===== config.mk =====
export PLATFORM = asap7
export DESIGN_NAME = keypad_entry_controller
export DESIGN_NICKNAME = d
export VERILOG_FILES = /design/src/rtl/calc_pkg.sv /design/src/rtl/entry_timeout_counter.sv /design/src/rtl/keypad_entry_controller.sv
export SDC_FILE = /design/constraint.sdc
export NUM_CORES = 1
export LEC_CHECK = 0
export BUFFER_PORTS_ARGS = -buffer_cell BUFx2_ASAP7_75t_R
export CORE_MARGIN = 1
export CORE_UTILIZATION = 65
export CORNER = BC
export DETAILED_ROUTE_END_ITERATION = 8
export MAX_ROUTING_LAYER = M5
export PLACE_DENSITY = 0.94
export SETUP_SLACK_MARGIN = 10.0
export SYNTH_ARGS = -nofsm -noshare
export SYNTH_HDL_FRONTEND = slang
export SYNTH_SLANG_ARGS = --single-unit

===== constraint.sdc =====
# times in ps, capacitances in fF
create_clock -name clock -period 566 [get_ports clock]
set_input_delay 84.9 -clock clock [delete_from_list [all_inputs] [get_ports clock]]
set_output_delay 84.9 -clock clock [all_outputs]
set_load 0.5 [all_outputs]

===== src/rtl/calc_pkg.sv =====
// Shared types for the keypad entry path: entry states, key codes, opCode encoding.
package calc_pkg;

    typedef enum logic [1:0] {
        ST_ENTER_A     = 2'd0,
        ST_ENTER_B     = 2'd1,
        ST_WAIT_CALC   = 2'd2,
        ST_SHOW_RESULT = 2'd3
    } state_e;

    localparam logic [4:0] KEY_PLUS   = 5'd10;
    localparam logic [4:0] KEY_MINUS  = 5'd11;
    localparam logic [4:0] KEY_MUL    = 5'd12;
    localparam logic [4:0] KEY_DIV    = 5'd13;
    localparam logic [4:0] KEY_EQUALS = 5'd14;
    localparam logic [4:0] KEY_CLEAR  = 5'd15;

    localparam logic [1:0] OP_ADD = 2'd0;
    localparam logic [1:0] OP_SUB = 2'd1;
    localparam logic [1:0] OP_MUL = 2'd2;
    localparam logic [1:0] OP_DIV = 2'd3;

    // Operator keys are contiguous, so the opCode is the offset from KEY_PLUS.
    function automatic logic [1:0] key_to_op(input logic [4:0] key);
        logic [4:0] diff;
        diff = key - KEY_PLUS;
        return diff[1:0];
    endfunction

    function automatic logic [13:0] append_digit(input logic [13:0] cur, input logic [4:0] key);
        return (cur * 14'd10) + {9'd0, key};
    endfunction

endpackage


===== src/rtl/entry_timeout_counter.sv =====
// Idle-cycle counter that flags expiry after TIMEOUT_CYCLES unrestarted cycles.
// Expiry is combinational from the count; the count holds while hold is high.
module entry_timeout_counter #(
    parameter int unsigned TIMEOUT_CYCLES = 50_000_000
) (
    input  logic clock,
    input  logic reset_n,
    input  logic restart,
    input  logic hold,
    output logic expired
);
    localparam int unsigned CW = $clog2(TIMEOUT_CYCLES + 1);

    logic [CW-1:0] cnt_q, cnt_d;

    assign expired = !hold && (cnt_q == CW'(TIMEOUT_CYCLES - 1));

    always_comb begin
        cnt_d = cnt_q;
        if (restart || expired) begin
            cnt_d = '0;
        end else if (!hold) begin
            cnt_d = cnt_q + 1'b1;
        end
    end

    always_ff @(posedge clock or negedge reset_n) begin
        if (!reset_n) begin
            cnt_q <= '0;
        end else begin
            cnt_q <= cnt_d;
        end
    end

endmodule


===== src/rtl/keypad_entry_controller.sv =====
// Builds two decimal operands and an operator from key presses and hands them to a calculator.
// One-cycle key latency; keys during a pending calculation are dropped; idle auto-clear under KEY_TIMEOUT_EN.
module keypad_entry_controller
    import calc_pkg::*;
#(
    parameter int unsigned TIMEOUT_CYCLES = 50_000_000,
    parameter int unsigned MAX_DIGITS     = 4
) (
    input  logic        clock,
    input  logic        reset_n,
    input  logic        validPress,
    input  logic [4:0]  button,
    output logic        scanEnable,
    output logic [13:0] operandA,
    output logic [13:0] operandB,
    output logic [1:0]  opCode,
    output logic        calcStart,
    input  logic        calcDone,
    input  logic [13:0] calcResult,
    input  logic        calcError,
    output logic [1:0]  displaySel
);
    localparam int unsigned CNT_W = $clog2(MAX_DIGITS + 1);
    localparam logic [CNT_W-1:0] CNT_MAX = CNT_W'(MAX_DIGITS);

    state_e           state_q, state_d;
    logic [13:0]      opa_q, opa_d;
    logic [13:0]      opb_q, opb_d;
    logic [13:0]      res_q, res_d;
    logic [1:0]       op_q, op_d;
    logic [CNT_W-1:0] na_q, na_d;
    logic [CNT_W-1:0] nb_q, nb_d;
    logic             err_q, err_d;
    logic             start_q, start_d;

    logic key_vld, is_digit, is_op, is_eq, is_clr;
    logic tmo_expired;

    assign key_vld  = validPress && (state_q != ST_WAIT_CALC);
    assign is_digit = (button <= 5'd9);
    assign is_op    = (button >= KEY_PLUS) && (button <= KEY_DIV);
    assign is_eq    = (button == KEY_EQUALS);
    assign is_clr   = (button == KEY_CLEAR);

`ifdef KEY_TIMEOUT_EN
    logic tmo_restart;
    assign tmo_restart = key_vld || (state_d != state_q);

    entry_timeout_counter #(
        .TIMEOUT_CYCLES(TIMEOUT_CYCLES)
    ) u_timeout (
        .clock   (clock),
        .reset_n (reset_n),
        .restart (tmo_restart),
        .hold    (state_q == ST_WAIT_CALC),
        .expired (tmo_expired)
    );
`else
    // The timeout length only matters when the idle counter is built in.
    assign tmo_expired = 1'b0 && (TIMEOUT_CYCLES != 0);
`endif

    always_comb begin
        state_d = state_q;
        opa_d   = opa_q;
        opb_d   = opb_q;
        res_d   = res_q;
        op_d    = op_q;
        na_d    = na_q;
        nb_d    = nb_q;
        err_d   = err_q;
        start_d = 1'b0;

        unique case (state_q)
            ST_ENTER_A: begin
                if (key_vld && is_digit && (na_q < CNT_MAX)) begin
                    opa_d = append_digit(opa_q, button);
                    na_d  = na_q + 1'b1;
                end else if (key_vld && is_op && (na_q != '0)) begin
                    op_d    = key_to_op(button);
                    state_d = ST_ENTER_B;
                end
            end
            ST_ENTER_B: begin
                if (key_vld && is_digit && (nb_q < CNT_MAX)) begin
                    opb_d = append_digit(opb_q, button);
                    nb_d  = nb_q + 1'b1;
                end else if (key_vld && is_op && (nb_q == '0)) begin
                    op_d = key_to_op(button);
                end else if (key_vld && is_eq && (nb_q != '0)) begin
                    state_d = ST_WAIT_CALC;
                    start_d = 1'b1;
                end
            end
            ST_WAIT_CALC: begin
                if (calcDone) begin
                    res_d   = calcResult;
                    err_d   = calcError;
                    state_d = ST_SHOW_RESULT;
                end
            end
            ST_SHOW_RESULT: begin
                if (key_vld && is_digit) begin
                    opa_d   = {9'd0, button};
                    opb_d   = '0;
                    na_d    = CNT_W'(1);
                    nb_d    = '0;
                    err_d   = 1'b0;
                    state_d = ST_ENTER_A;
                end else if (key_vld && is_op && !err_q) begin
                    // Chaining: the result becomes a fully-entered operand A.
                    opa_d   = res_q;
                    opb_d   = '0;
                    op_d    = key_to_op(button);
                    na_d    = CNT_MAX;
                    nb_d    = '0;
                    state_d = ST_ENTER_B;
                end
            end
        endcase

        // A key coinciding with expiry wins over the auto-clear.
        if ((key_vld && is_clr) || (tmo_expired && !validPress)) begin
            opa_d   = '0;
            opb_d   = '0;
            op_d    = OP_ADD;
            na_d    = '0;
            nb_d    = '0;
            err_d   = 1'b0;
            state_d = ST_ENTER_A;
        end
    end

    always_ff @(posedge clock or negedge reset_n) begin
        if (!reset_n) begin
            state_q <= ST_ENTER_A;
            opa_q   <= '0;
            opb_q   <= '0;
            res_q   <= '0;
            op_q    <= OP_ADD;
            na_q    <= '0;
            nb_q    <= '0;
            err_q   <= 1'b0;
            start_q <= 1'b0;
        end else begin
            state_q <= state_d;
            opa_q   <= opa_d;
            opb_q   <= opb_d;
            res_q   <= res_d;
            op_q    <= op_d;
            na_q    <= na_d;
            nb_q    <= nb_d;
            err_q   <= err_d;
            start_q <= start_d;
        end
    end

    always_comb begin
        scanEnable = (state_q != ST_WAIT_CALC);
        calcStart  = start_q;
        operandA   = opa_q;
        operandB   = opb_q;
        opCode     = op_q;
        displaySel = 2'd0;
        unique case (state_q)
            ST_ENTER_A:     displaySel = 2'd0;
            ST_ENTER_B:     displaySel = 2'd1;
            ST_WAIT_CALC:   displaySel = 2'd1;
            ST_SHOW_RESULT: displaySel = err_q ? 2'd3 : 2'd2;
        endcase
    end

endmodule


Yosys cells after proc, flatten, opt, wreduce, memory -nomap -nowiden
Index checks and enable logic that the tools add are counted.

Flip-flop bits (word level): 54. Bits in latches: 0. RAM bits: 0. Memory bits (read-only): 0. Input bits: 24. Output and inout bits: 34. Word-level logic and storage cells: 116. Memories: 0.

Add/sub/neg operators: 5. Multipliers: 2. Divide/modulo/power cells: 0. Order comparisons: 5. Equal/unequal tests: 19. Shifts and indexed selects: 0. Mux-type cells: 48. Bitwise logic cells: 0. Reductions and logical operators: 28.

Operator list (number): $mux W14 (8); $pmux W14 S2 (2); $ne A3 B3 Y1 const B (12); $mux W2 (16); $add A14 B5 Y14 (2); $mul A14 B3 Y13 const B (2); $mux W3 (8); $reduce_bool A3 Y1 (5); $reduce_and A7 Y1 (2); $logic_and A1 B1 Y1 (12); $pmux W2 S3 (2); $pmux W3 S2 (2); $eq A5 B4 Y1 const B (2); $le A5 B4 Y1 const B (2); $reduce_and A3 Y1 (3); $mux W1 (8); $pmux W2 S4 (1); $add A3 B1 Y3 const B (2); $lt A3 B3 Y1 const B (2); $ge A5 B4 Y1 const B (1); $eq A2 B2 Y1 const B (2); $ne A4 B4 Y1 const B (1); $reduce_bool A4 Y1 (1); $logic_not A3 Y1 (1); 8 further kinds (8).

Depth between registers and ports, before layout
Gate-level depths: netlist of run 1.

Word-level depth: 9. Gate-level depth with buffers: 16. Depth with buffers taken out: 15.

Worst setup path after synthesis of run 1
OpenSTA, ideal clock, no wires.

Path kind: flip-flop to flip-flop. From: register opb_q[1] (netlist: operandB[1]). To: register opb_q[13] (netlist: operandB[13]). Library setup time: 14.7 ps. Arrival: 357.3 ps. Data required time: 551.3 ps. Slack: 194.0 ps. Stages on the path, launching flop included: 17. Buffers on the path: 1. Clock period less this slack: 372.0 ps. Cells stage by stage: DFFASRHQNx1 -> BUFx4f -> AND2x2 -> OR3x2 -> AO31x2 -> NAND2x1 -> FAx1 -> NOR2x1 -> MAJx2 -> AO221x1 -> AO32x1 -> AO21x1 -> XNOR2x2 -> AND5x2 -> XNOR2x1 -> XNOR2x1 -> AO22x2.

Word-level cells in the longest chain between the ends: 5.

Ends and longest elaborated chain: start, declared (line keypad_entry_controller.sv:28) `logic [13:0] opb_q, opb_d;`; start signal, assigned (line keypad_entry_controller.sv:148) `opb_q <= opb_d;`; $mul A14 B3 Y13 (line calc_pkg.sv:31) `return (cur * 14'd10) + {9'd0, key};`; $add A14 B5 Y14 (line calc_pkg.sv:31); $mux W14 (line keypad_entry_controller.sv:85) `if (key_vld && is_digit && (nb_q < CNT_MAX)) begin`; $pmux W14 S2 (line keypad_entry_controller.sv:74) `unique case (state_q)`; $mux W14 (line keypad_entry_controller.sv:123) `if ((key_vld && is_clr) || (tmo_expired && !validPress)) begin`.

Every way passes these cells. The select of a mux whose other input is x is not followed. A chain may end at the register's enable or synchronous reset.

Final worst setup path of run 1
From: register opb_q[5] (netlist: operandB[5]). To: register opb_q[13] (netlist: operandB[13]).

Same word-level chain as after synthesis.

==> summary.md, run 1 <==
| Metric | Value |
|---|---|
| Final hold vios | 0 |
| Row Count | 39 |
| Yosys warnings | 1 |
| Final worst-path cycle share | 78.4% |
| 1st-pass router iterations | 4 |
| ANT nets after route | 0 |
| Seq cells post-synth | 54 |
| Core ar. | 111 um2 |
| Top Ports | 58 |
| CTS resizes | 0 |
| Top cell type by total area after synthesis | DFFASRHQNx1 |
| DR vias | 5379 |
| Die Height | roughly 13 um |
| WL M2 | 472 um |
| CP Cell Sequence | NOR2x1, AOI22x1, AO31x2, NAND2x1, FAx1, NOR2x1, MAJx2, AO221x1, AO32x1, AO21x1, XNOR2x2, AND5x2, XNOR2x1, XNOR2x1, AO22x2 |
| Hold buffer count at cts | 0 |
| DP Cell Count | slightly above 700 |
| M4 Wirelength | 140 um |
| Worst slew margin | 41.0% |
| IO Port Bufs | 57 |
| Setup Skew | ~5.9 ps |
| DRT iter0 DRCs | 218 |
| Crit path arrival time | 476 ps |
| Root Buffer | BUFx2 |
| First-pass GRT wire length | 2.29 mm |
| Starting Density | ~66% |
| Synth Cell Area | 73.9 um2 |
| Largest net degree at the start of global routing | 55 |
| Startpoint Class | flip-flop |
| Hold Crit Class | flip-flop to flip-flop |
| DP HPWL | about 1.1 mm |
| Area fraction of the dominant cell type after synthesis | ~28% |
| Status | completed |
| Remaining global-route overflow | 0 |
| Top Family by Delay on Critical Path | compound AO/OA/AOI/OAI gates |
| F_max | 2.25 GHz |
| H-tree depth | 2 |
| Crit end category | flip-flop |
| CTS tree | done |
| M3 wire length | 748 um |
| Layout Cells excl Fill | 723 |
| Buf/Inv on CP | 0 |
| Critical path type | flip-flop to flip-flop |
| Num CTS Buffers | 5 |
| LEAKAGE | 45.4 nW |
| Via density | 7.44 |
| Top post-synthesis cells by area | DFFASRHQNx1 (28%), XNOR2x2 (9.3%), AO21x1 (6.0%) |
| CTS clk-pin slew, worst paths | around 38 ps |
| Max-cap violations | 0 |
| Commonest non-fill, non-tap cell in the layout | BUFx2 |
| Synth Area per Inst | roughly 0.13 um2 |
| Max Buffers Root-to-Sink | 2 |
| Total wire length | 1.39 mm |
| Critical Path Max Stage Delay | 93 ps |
| DIE WIDTH | 12.7 um |
| Global Route Usage Sum | 13.7% |
| Pwr dens | 18100 nW/um2 |
| Worst vdd ir | 7.73 mV |
| Post-Syn Instances | 565 |
| Final Critical Period | 444 ps |
| Area of the die | between 150 and 200 um2 |
| Measured slew at the worst slew-check pin | 189 ps |
| Final GP Congestion | 0.648 |
| Area Overhead vs Synth | 7.92% |
| Critical path's slowest cell | DFFASRHQNx1 |
| Final setup viols | 0 |
| Share of cells above drive strength 1 | 35.5% |
| Sequential share of the synthesized area | 27.7% |
| RSZ-0062 raised after global routing | false |
| Postcts setup bufs | 0 |
| Clock sinks | 54 |
| Fin nets | 674 |
| CP max FO | 16 |
| Wirelength per Cell | 1.92 um |
| Most frequent cells in the layout | BUFx2 (63), INVx1 (56), DFFASRHQNx1 (54), TIEHIx1 (54), AO21x1 (51) |
| Setup TNS | 0 ps |
| DRC | 0 |
| Antenna cells | 0 |
| Worst EP required | 598 ps |
| Synth unique cells | 46 |
| Clk Latency, worst-skew pair | 45 ps |
| Vias in the first global route | 4886 |
| Final Max Slew Viols | 0 |
| Hold Slack | around 44 ps |
| Post-layout util | approximately 70% |
-- routing by layer --
metal  GRT usage [%]  vias to the layer above  share of wire, %
M1                 -                     1999                 -
M2              23.7                     2933                34
M3              22.9                      400                54
M4              2.36                       47                10
M5              1.95                        0               2.2
M6                 -                        0                 0
M7                 -                        -                 0
-- Yosys cell counts (all sizes together) --
cell       number
AO221           4
NOR2           46
NAND2          22
INV            63
AO222           1
AOI21           9
AND5            1
AND2           23
XNOR2          46
OR3            17
NOR3            1
AO22           15
OA31            1
OAI22           8
BUF            38
OAI21          10
XOR2           24
TIEHI           1
OA21           23
AND3           34
OA211           9
OR2             9
NAND3           1
AOI211          2
OA22            6
AO31            2
AO21           52
MAJ            12
DFFASRHQN      54
AOI22           7
FA              6
OR4             8
OA222           1
AO32            6
AND4            3
-- worst paths after layout --
check / from / to / slack, ps / cells after the start
worst min register to register: nb_q[2] / nb_q[2] / 44 / 1
worst max register to register: operandB[5] / operandB[13] / 122 / 15
worst min-delay path: nb_q[2] / nb_q[2] / 44 / 1
worst max-delay path: operandB[5] / operandB[13] / 122 / 15
min in group asynchronous: reset_n / operandA[7] / 74 / 1
max in group asynchronous: reset_n / operandB[6] / 460 / 1
-- where the power goes --
part / internal (mW) / switching [mW] / total (mW)
Sequential: 0.218 / 0.136 / 0.354
Clock: 0.0178 / 0.0486 / 0.0664
Combinational: 0.594 / 0.426 / 1.02
-- sequential cells by signal, summed over array words and instances, names as in the netlist --
name,flops
res_q,14
operandA,14
state_q,2
opCode,2
calcStart,1
err_q,1
operandB,14
nb_q,3
na_q,3
-- area by class of cell --
cell class / count / area, um2
tap: 78 / 2.27
multi-input combinational: 409 / 46.9
clock inverter: 2 / 0.204
tie: 54 / 2.36
timing repair buffer: 57 / 4.16
inverter: 63 / 2.87
sequential: 54 / 20.5
clock buffer: 6 / 0.437
fill: 539 / 31.7
-- kinds of logic (layout without fill, tap and decap cells) --
family / count (synthesis) / after routing / synth area share, %
simple gates: 165 / 165 / 20.3
compound gates: 156 / 156 / 24.2
buf+inv: 101 / 128 / 8.69
xor+xnor: 70 / 70 / 15.3
flops: 54 / 54 / 27.7
fa+ha+maj: 18 / 18 / 3.79
other cells: 1 / 54 / 0.0592
-- metrics by stage --
stage | setup WS, ps | area, um2 | power (mW)
6_report | 122 | 79.7 | 1.44
5_1_grt | 109 | 79.7 | 1.49
4_1_cts | 127 | 79.7 | 1.44
3_5_place_dp | 135 | 79.1 | 1.37
3_3_place_gp | 147 | 79.1 | 1.35
2_1_floorplan | 194 | 76.2 | 1.29
(Power assumes the default switching activity.)
==> run 2, diff against run 1 <==
Settings changed: ABC_AREA set to 1, CORE_UTILIZATION 65 to 60, PLACE_DENSITY 0.94 to 0.89.
Clock period 566 ps to 460 ps, I/O delays scaled along.
==> run 2 against run 1 <==
Synthesized cell count shrank 6.4%. First-iteration DRC count decreased by 46%. Via count fell by 13%. Setup slack worse by 12 ps. Final area is 3.4% lower. Clock skew fell by 1.7 ps. Highest routed layer unchanged.
==> summary.md, run 2 <==
| Metric | Value |
|---|---|
| Total wire length | 1.26 mm |
| HP Start | calcResult[10] |
| Post-synth ARST share | 100% |
| Yosys warnings | 1 |
| Fin area | roughly 77 um2 |
| Final Max Slew Viols | 0 |
| Sequential share of the synthesized area | 29.5% |
| DRC | 0 |
| Largest net degree at the start of global routing | 55 |
| Hold Slack | 34.9 ps |
| Measured slew at the worst slew-check pin | around 180 ps |
| Worst EP required | just under 500 ps |
| First-pass GRT wire length | 2.09 mm |
| Pwr dens | around 21000 nW/um2 |
| Core ar. | between 100 and 150 um2 |
| Power share of the clock group | 5.8% |
| Psw | 758 uW |
| Final worst-path cycle share | 76.0% |
| Hold Crit Class | primary input to flip-flop |
| Crit path arrival time | 384 ps |
| Top post-synthesis cells by area | DFFASRHQNx1 (29%), XOR2x2 (9.9%), NOR2x1 (7.1%) |
| F_max | 2.86 GHz |
| Root Buffer | BUFx4 |
| Layout Cells excl Fill | 709 |
| Total Power | 1.59 mW |
| Worst slew margin | 44.6% |
| Top Ports | 58 |
| Row Count | 39 |
| Hold buffer count at cts | 0 |
| Setup Skew | 4.23 ps |
| Wirelength per Cell | approximately 1.8 um |
| LEAKAGE | 42.0 nW |
| Critical path type | flip-flop to flip-flop |
| Fin nets | 660 |
| Final hold vios | 0 |
| RSZ-0062 raised after global routing | false |
| Area fraction of the dominant cell type after synthesis | 29.5% |
| Final setup viols | 0 |
| Post-Syn Instances | 529 |
| Max Buffers Root-to-Sink | 2 |
| DIE WIDTH | 12.8 um |
| Startpoint Class | flip-flop |
| Final GP Congestion | 0.602 |
| Area of the die | approximately 160 um2 |
| DP HPWL | 1.04 mm |
| Antenna cells | 0 |
| Commonest non-fill, non-tap cell in the layout | INVx1 |
| Start point of the critical path | operandB[3] |
| Origin of the critical flop-to-flop path | operandB[3] |
| CP max FO | 6 |
| Remaining global-route overflow | 0 |
| CTS clk-pin slew, worst paths | 24 ps |
| Commonest register cell after synthesis | DFFASRHQNx1 |
| Status | completed |
| Clock sinks | 54 |
| Starting Density | 61.6% |
| Post-Place Setup Slack | between 100 and 150 ps |
| PnR worst setup slack | 110 ps |
| Share of cells above drive strength 1 | 32.2% |
| Placed inst area | 76.2 um2 |
| Postcts setup bufs | 0 |
| Synth unique cells | 47 |
| Seq pwr share | 21.1% |
| Most frequent cells in the layout | INVx1 (81), BUFx2 (57), NOR2x1 (56), DFFASRHQNx1 (54), TIEHIx1 (54) |
| Sw Share | 47.6% |
| Comb pwr share | 73.0% |
| 1st-pass router iterations | 4 |
| Final Critical Period | 350 ps |
| ANT nets after route | 0 |
| Synth Area per Inst | ~0.13 um2 |
| Via density | 6.57 |
| IO Port Bufs | 57 |
| Most common cell in the synthesized netlist | INVx1 |
| Crit end category | flip-flop |
| Commonest cells in the netlist | INVx1 (81), NOR2x1 (56), DFFASRHQNx1 (54) |
| Worst vdd ir | about 7.5 mV |
| Vias in the first global route | ~4500 |
| Seq cells post-synth | 54 |
| Post-layout util | 68.4% |
| Top cell type by total area after synthesis | DFFASRHQNx1 |
| Global Route Usage Sum | 12.5% |
| DP Cell Count | 701 |
| Max-cap violations | 0 |
| CTS resizes | 0 |
| Area Overhead vs Synth | 11.0% |
| H-tree depth | 2 |
| Die Height | 12.8 um |
| Setup TNS | 0 ps |
| Synth Cell Area | 69.4 um2 |
| CTS tree | done |
| Clk Latency, worst-skew pair | between 40 and 50 ps |
| Num CTS Buffers | 5 |
| DRT iter0 DRCs | 118 |
| Total internal power | ~840 uW |
| DR vias | 4661 |
[run 2: changes by cell type after synthesis, moves of 10 or more]
cell	previous run	this run
AND2x2	23	13
OR3x1	16	0
AO22x1	14	2
INVx1	56	81
XOR2x2	23	43
AO21x1	51	35
AND3x1	34	14
NAND2x1	22	50
NOR2x1	46	56
XNOR2x2	43	16
OAI21x1	10	22
BUFx2	23	7
[run 2: worst paths after layout]
kind,to,slack (ps),cells after the start
min in group asynchronous,res_q[13],54,1
hold reg to reg,nb_q[1],45,1
setup / recovery,operandB[13],110,11
setup reg to reg,operandB[13],110,11
max in group asynchronous,operandB[0],368,1
hold / removal,res_q[10],35,2
[run 2: final cells by class]
| type | count | area, um2 |
|---|---|---|
| fillers | 565 | 35.6 |
| clock buffers | 5 | 0.510 |
| tie cells | 54 | 2.36 |
| clock inverters | 3 | 0.277 |
| well taps | 78 | 2.27 |
| inverters | 91 | 4.40 |
| repair buffers | 57 | 4.16 |
| multi-input cells | 367 | 42.6 |
| flip-flops and latches | 54 | 20.5 |
[run 2: logic make-up after synthesis]
kind of cell	Yosys count	share of synthesized area, %
and+or+nand+nor	164	23.6
AOI/OAI and AO/OA	135	21.8
buffers and inverters	107	9.10
xor gates and xnor gates	59	13.6
DFF	54	29.5
adders and majority gates	9	2.33
other	1	0.0630
[run 2: power by group through the flow]
stage / Combinational, mW / Clock, mW / Sequential [mW]
finish: 1.16 / 0.0927 / 0.337
global route: 1.21 / 0.0989 / 0.342
CTS: 1.16 / 0.0936 / 0.337
detailed placement: 1.16 / 0 / 0.342
global placement: 1.14 / 0 / 0.339
floorplan: 1.10 / 0 / 0.303
[run 2: critical path, cell delays in order (launching register included)]
cell and delay [ps]:
DFFASRHQNx1 64, XOR2x2 34, NAND2x1 11, OAI22x1 17
AO21x1 22, FAx1 80, NOR3x2 37, NAND3x2 24
NOR2x1 16, AOI21x1 14, AOI21x1 10, NAND2x1 8
[run 2: routing by layer]
layer | GRT usage, % | vias to the layer above | share of wire [%] | routed length [um]
M5 | 1.68 | 0 | 2.3 | 29
M6 | - | 0 | 0 | 0
M3 | 20.9 | 263 | 53 | 667
M7 | - | - | 0 | 0
M2 | 22.2 | 2522 | 36 | 453
M4 | 1.48 | 41 | 8.7 | 109
M1 | - | 1835 | - | -
==> run 3, diff against run 2 <==
Clock period 460 ps to 355 ps, I/O delays scaled along.
==> run 3 against run 2 <==
Die area did not move. Setup slack worse by 85 ps. Clock power grew 32%. Critical path depth up 1. First-iteration DRC count is 30% lower. Final cell count up 0.99%. Final area increased by 0.81%. Sequential share of layout area down 0.21 points. Register-to-register slack lost 85 ps.
==> summary.md, run 3 (synthesis results as in run 2) <==
| Metric | Value |
|---|---|
| Status | completed |
| Critical path's slowest cell | DFFASRHQNx1 |
| Clk Latency, worst-skew pair | 46 ps |
| Commonest non-fill, non-tap cell in the layout | INVx1 |
| DR vias | 4830 |
| Cell mode on critical path | NOR2x1 |
| R2R Setup Slk | roughly 26 ps |
| Worst hold stages | 2 |
| DP Cell Count | 706 |
| Largest net degree at the start of global routing | 55 |
| Final Critical Period | about 330 ps |
| Origin of the critical flop-to-flop path | operandA[2] |
| Worst slew margin | 44.4% |
| Hold Crit Class | primary input to flip-flop |
| Crit end category | flip-flop |
| CTS clk-pin slew, worst paths | 24 ps |
| Remaining global-route overflow | 0 |
| IO Port Bufs | 57 |
| CP Cell Sequence | NOR2x1, NAND2x1, INVx1, FAx1, XOR2x2, NAND3x1, NOR2x1, NAND3x1, NOR2x1, XOR2x2, AOI21x1, OAI21x1 |
| Critical Path Max Stage Delay | 65 ps |
| Antenna cells | 0 |
| Worst reg-to-reg path cell count | 12 |
| Final Max Slew Viols | 0 |
| Clock sinks | 54 |
| First-pass GRT wire length | ~2.2 mm |
| Fill count | 574 |
| Worst EP required | 390 ps |
| Root Buffer | BUFx4 |
| Postcts setup bufs | 0 |
| Startpoint Class | flip-flop |
| Crit path arrival time | 364 ps |
| HP Start | calcResult[2] |
| Final hold vios | 0 |
| Area of the die | 163 um2 |
| Num CTS Buffers | 5 |
| 1st-pass router iterations | 4 |
| Wirelength per Cell | 1.82 um |
| Core ar. | 113 um2 |
| Total wire length | about 1.3 mm |
| Layout Cells excl Fill | 716 |
| Die Height | about 13 um |
| Max-cap violations | 0 |
| Measured slew at the worst slew-check pin | ~180 ps |
| CTS tree | done |
| ANT nets after route | 0 |
| Final GP Congestion | around 0.61 |
| Setup TNS | 0 ps |
| Hold buffer count at cts | 0 |
| F_max | 3.04 GHz |
| DRT iter0 DRCs | 83 |
| RR Endpoint | operandA[12] |
| DRC | 0 |
| Via density | 6.75 |
| Top Ports | 58 |
| Post-layout util | 69.0% |
| Global Route Usage Sum | a little over an eighth |
| Worst vdd ir | 11.3 mV |
| DP HPWL | 1.07 mm |
| DIE WIDTH | 12.8 um |
| CTS resizes | 0 |
| Fin nets | 667 |
| Max Buffers Root-to-Sink | 2 |
| Critical path type | flip-flop to flip-flop |
| Row Count | 39 |
| Share of cells above drive strength 1 | 32.9% |
| Vias in the first global route | 4690 |
| CP max FO | 6 |
| Final worst-path cycle share | 92.8% |
| Final setup viols | 0 |
| Most frequent cells in the layout | INVx1 (81), BUFx2 (57), NOR2x1 (56), DFFASRHQNx1 (54), TIEHIx1 (54) |
| LEAKAGE | around 43 nW |
| RSZ-0062 raised after global routing | false |
| Hold Path Sink | res_q[2] |
| Area Overhead vs Synth | 11.9% |
| Setup Skew | 4.12 ps |
| Starting Density | around three fifths |
| Pwr dens | about 27000 nW/um2 |
| H-tree depth | 2 |
==> run 3: changes by cell type in the layout (fill, tap and decap cells not counted) <==
cell   previous run  this run
INVx3             2         1
BUFx3             0         7
INVx4             1         2
==> run 3: worst max-delay path: cells and delay by family (launching register included) <==
| kind | cells | cell delay [ps] |
|---|---|---|
| and+or+nand+nor | 6 | 136 |
| DFF | 1 | 65 |
| xor gates and xnor gates | 2 | 57 |
| adders and majority gates | 1 | 27 |
| AOI/OAI and AO/OA | 2 | 17 |
| buffers and inverters | 1 | 12 |
==> run 3: layout make-up <==
type	instances	area, um2	share of cell area, %
Tie cell	54	2.36	3.04
Sequential cell	54	20.5	26.4
Timing Repair Buffer	64	4.77	6.14
Multi-Input combinational cell	367	42.6	54.8
Clock inverter	3	0.292	0.376
Inverter	91	4.40	5.67
Clock buffer	5	0.510	0.657
Tap cell	78	2.27	2.93
==> run 3: worst max-delay path by stage <==
stage | end | start | slack, ps
6_report | operandA[12] | operandA[2] | 26
5_1_grt | operandA[12] | operandA[2] | 15
4_1_cts | operandB[13] | operandB[1] | 14
3_5_place_dp | operandB[13] | operandB[1] | 15
3_3_place_gp | operandB[13] | operandB[1] | 21
2_1_floorplan | operandB[13] | operandB[4] | 30
==> run 3: metrics by stage <==
| stage | total power, mW | setup slack, ps | cell area [um2] | hold WS, ps |
|---|---|---|---|---|
| after floorplan | 1.81 | 29.7 | 71.7 | 36.3 |
| after global placement | 1.94 | 21.5 | 76.7 | 43.7 |
| after global routing | 2.16 | 14.9 | 77.7 | 17.2 |
| final | 2.09 | 25.7 | 77.7 | 18.9 |
| after detailed placement | 1.96 | 15.3 | 76.7 | 43.8 |
| after CTS | 2.08 | 13.5 | 77.5 | 19.1 |
==> run 3: power breakdown <==
| part | internal, mW | total (mW) | switching [mW] |
|---|---|---|---|
| logic | 0.735 | 1.54 | 0.805 |
| registers | 0.321 | 0.427 | 0.106 |
| clock network | 0.0409 | 0.122 | 0.0814 |
| total | 1.10 | 2.09 | 0.992 |
==> run 3: metal layers <==
| layer | vias to the layer above | GRT usage (%) | wire length [um] |
|---|---|---|---|
| M7 | - | - | 0 |
| M3 | 315 | 21.4 | 677 |
| M5 | 0 | 2.41 | 40 |
| M6 | 0 | - | 0 |
| M1 | 1849 | - | - |
| M2 | 2616 | 23.4 | 456 |
| M4 | 50 | 1.60 | 129 |
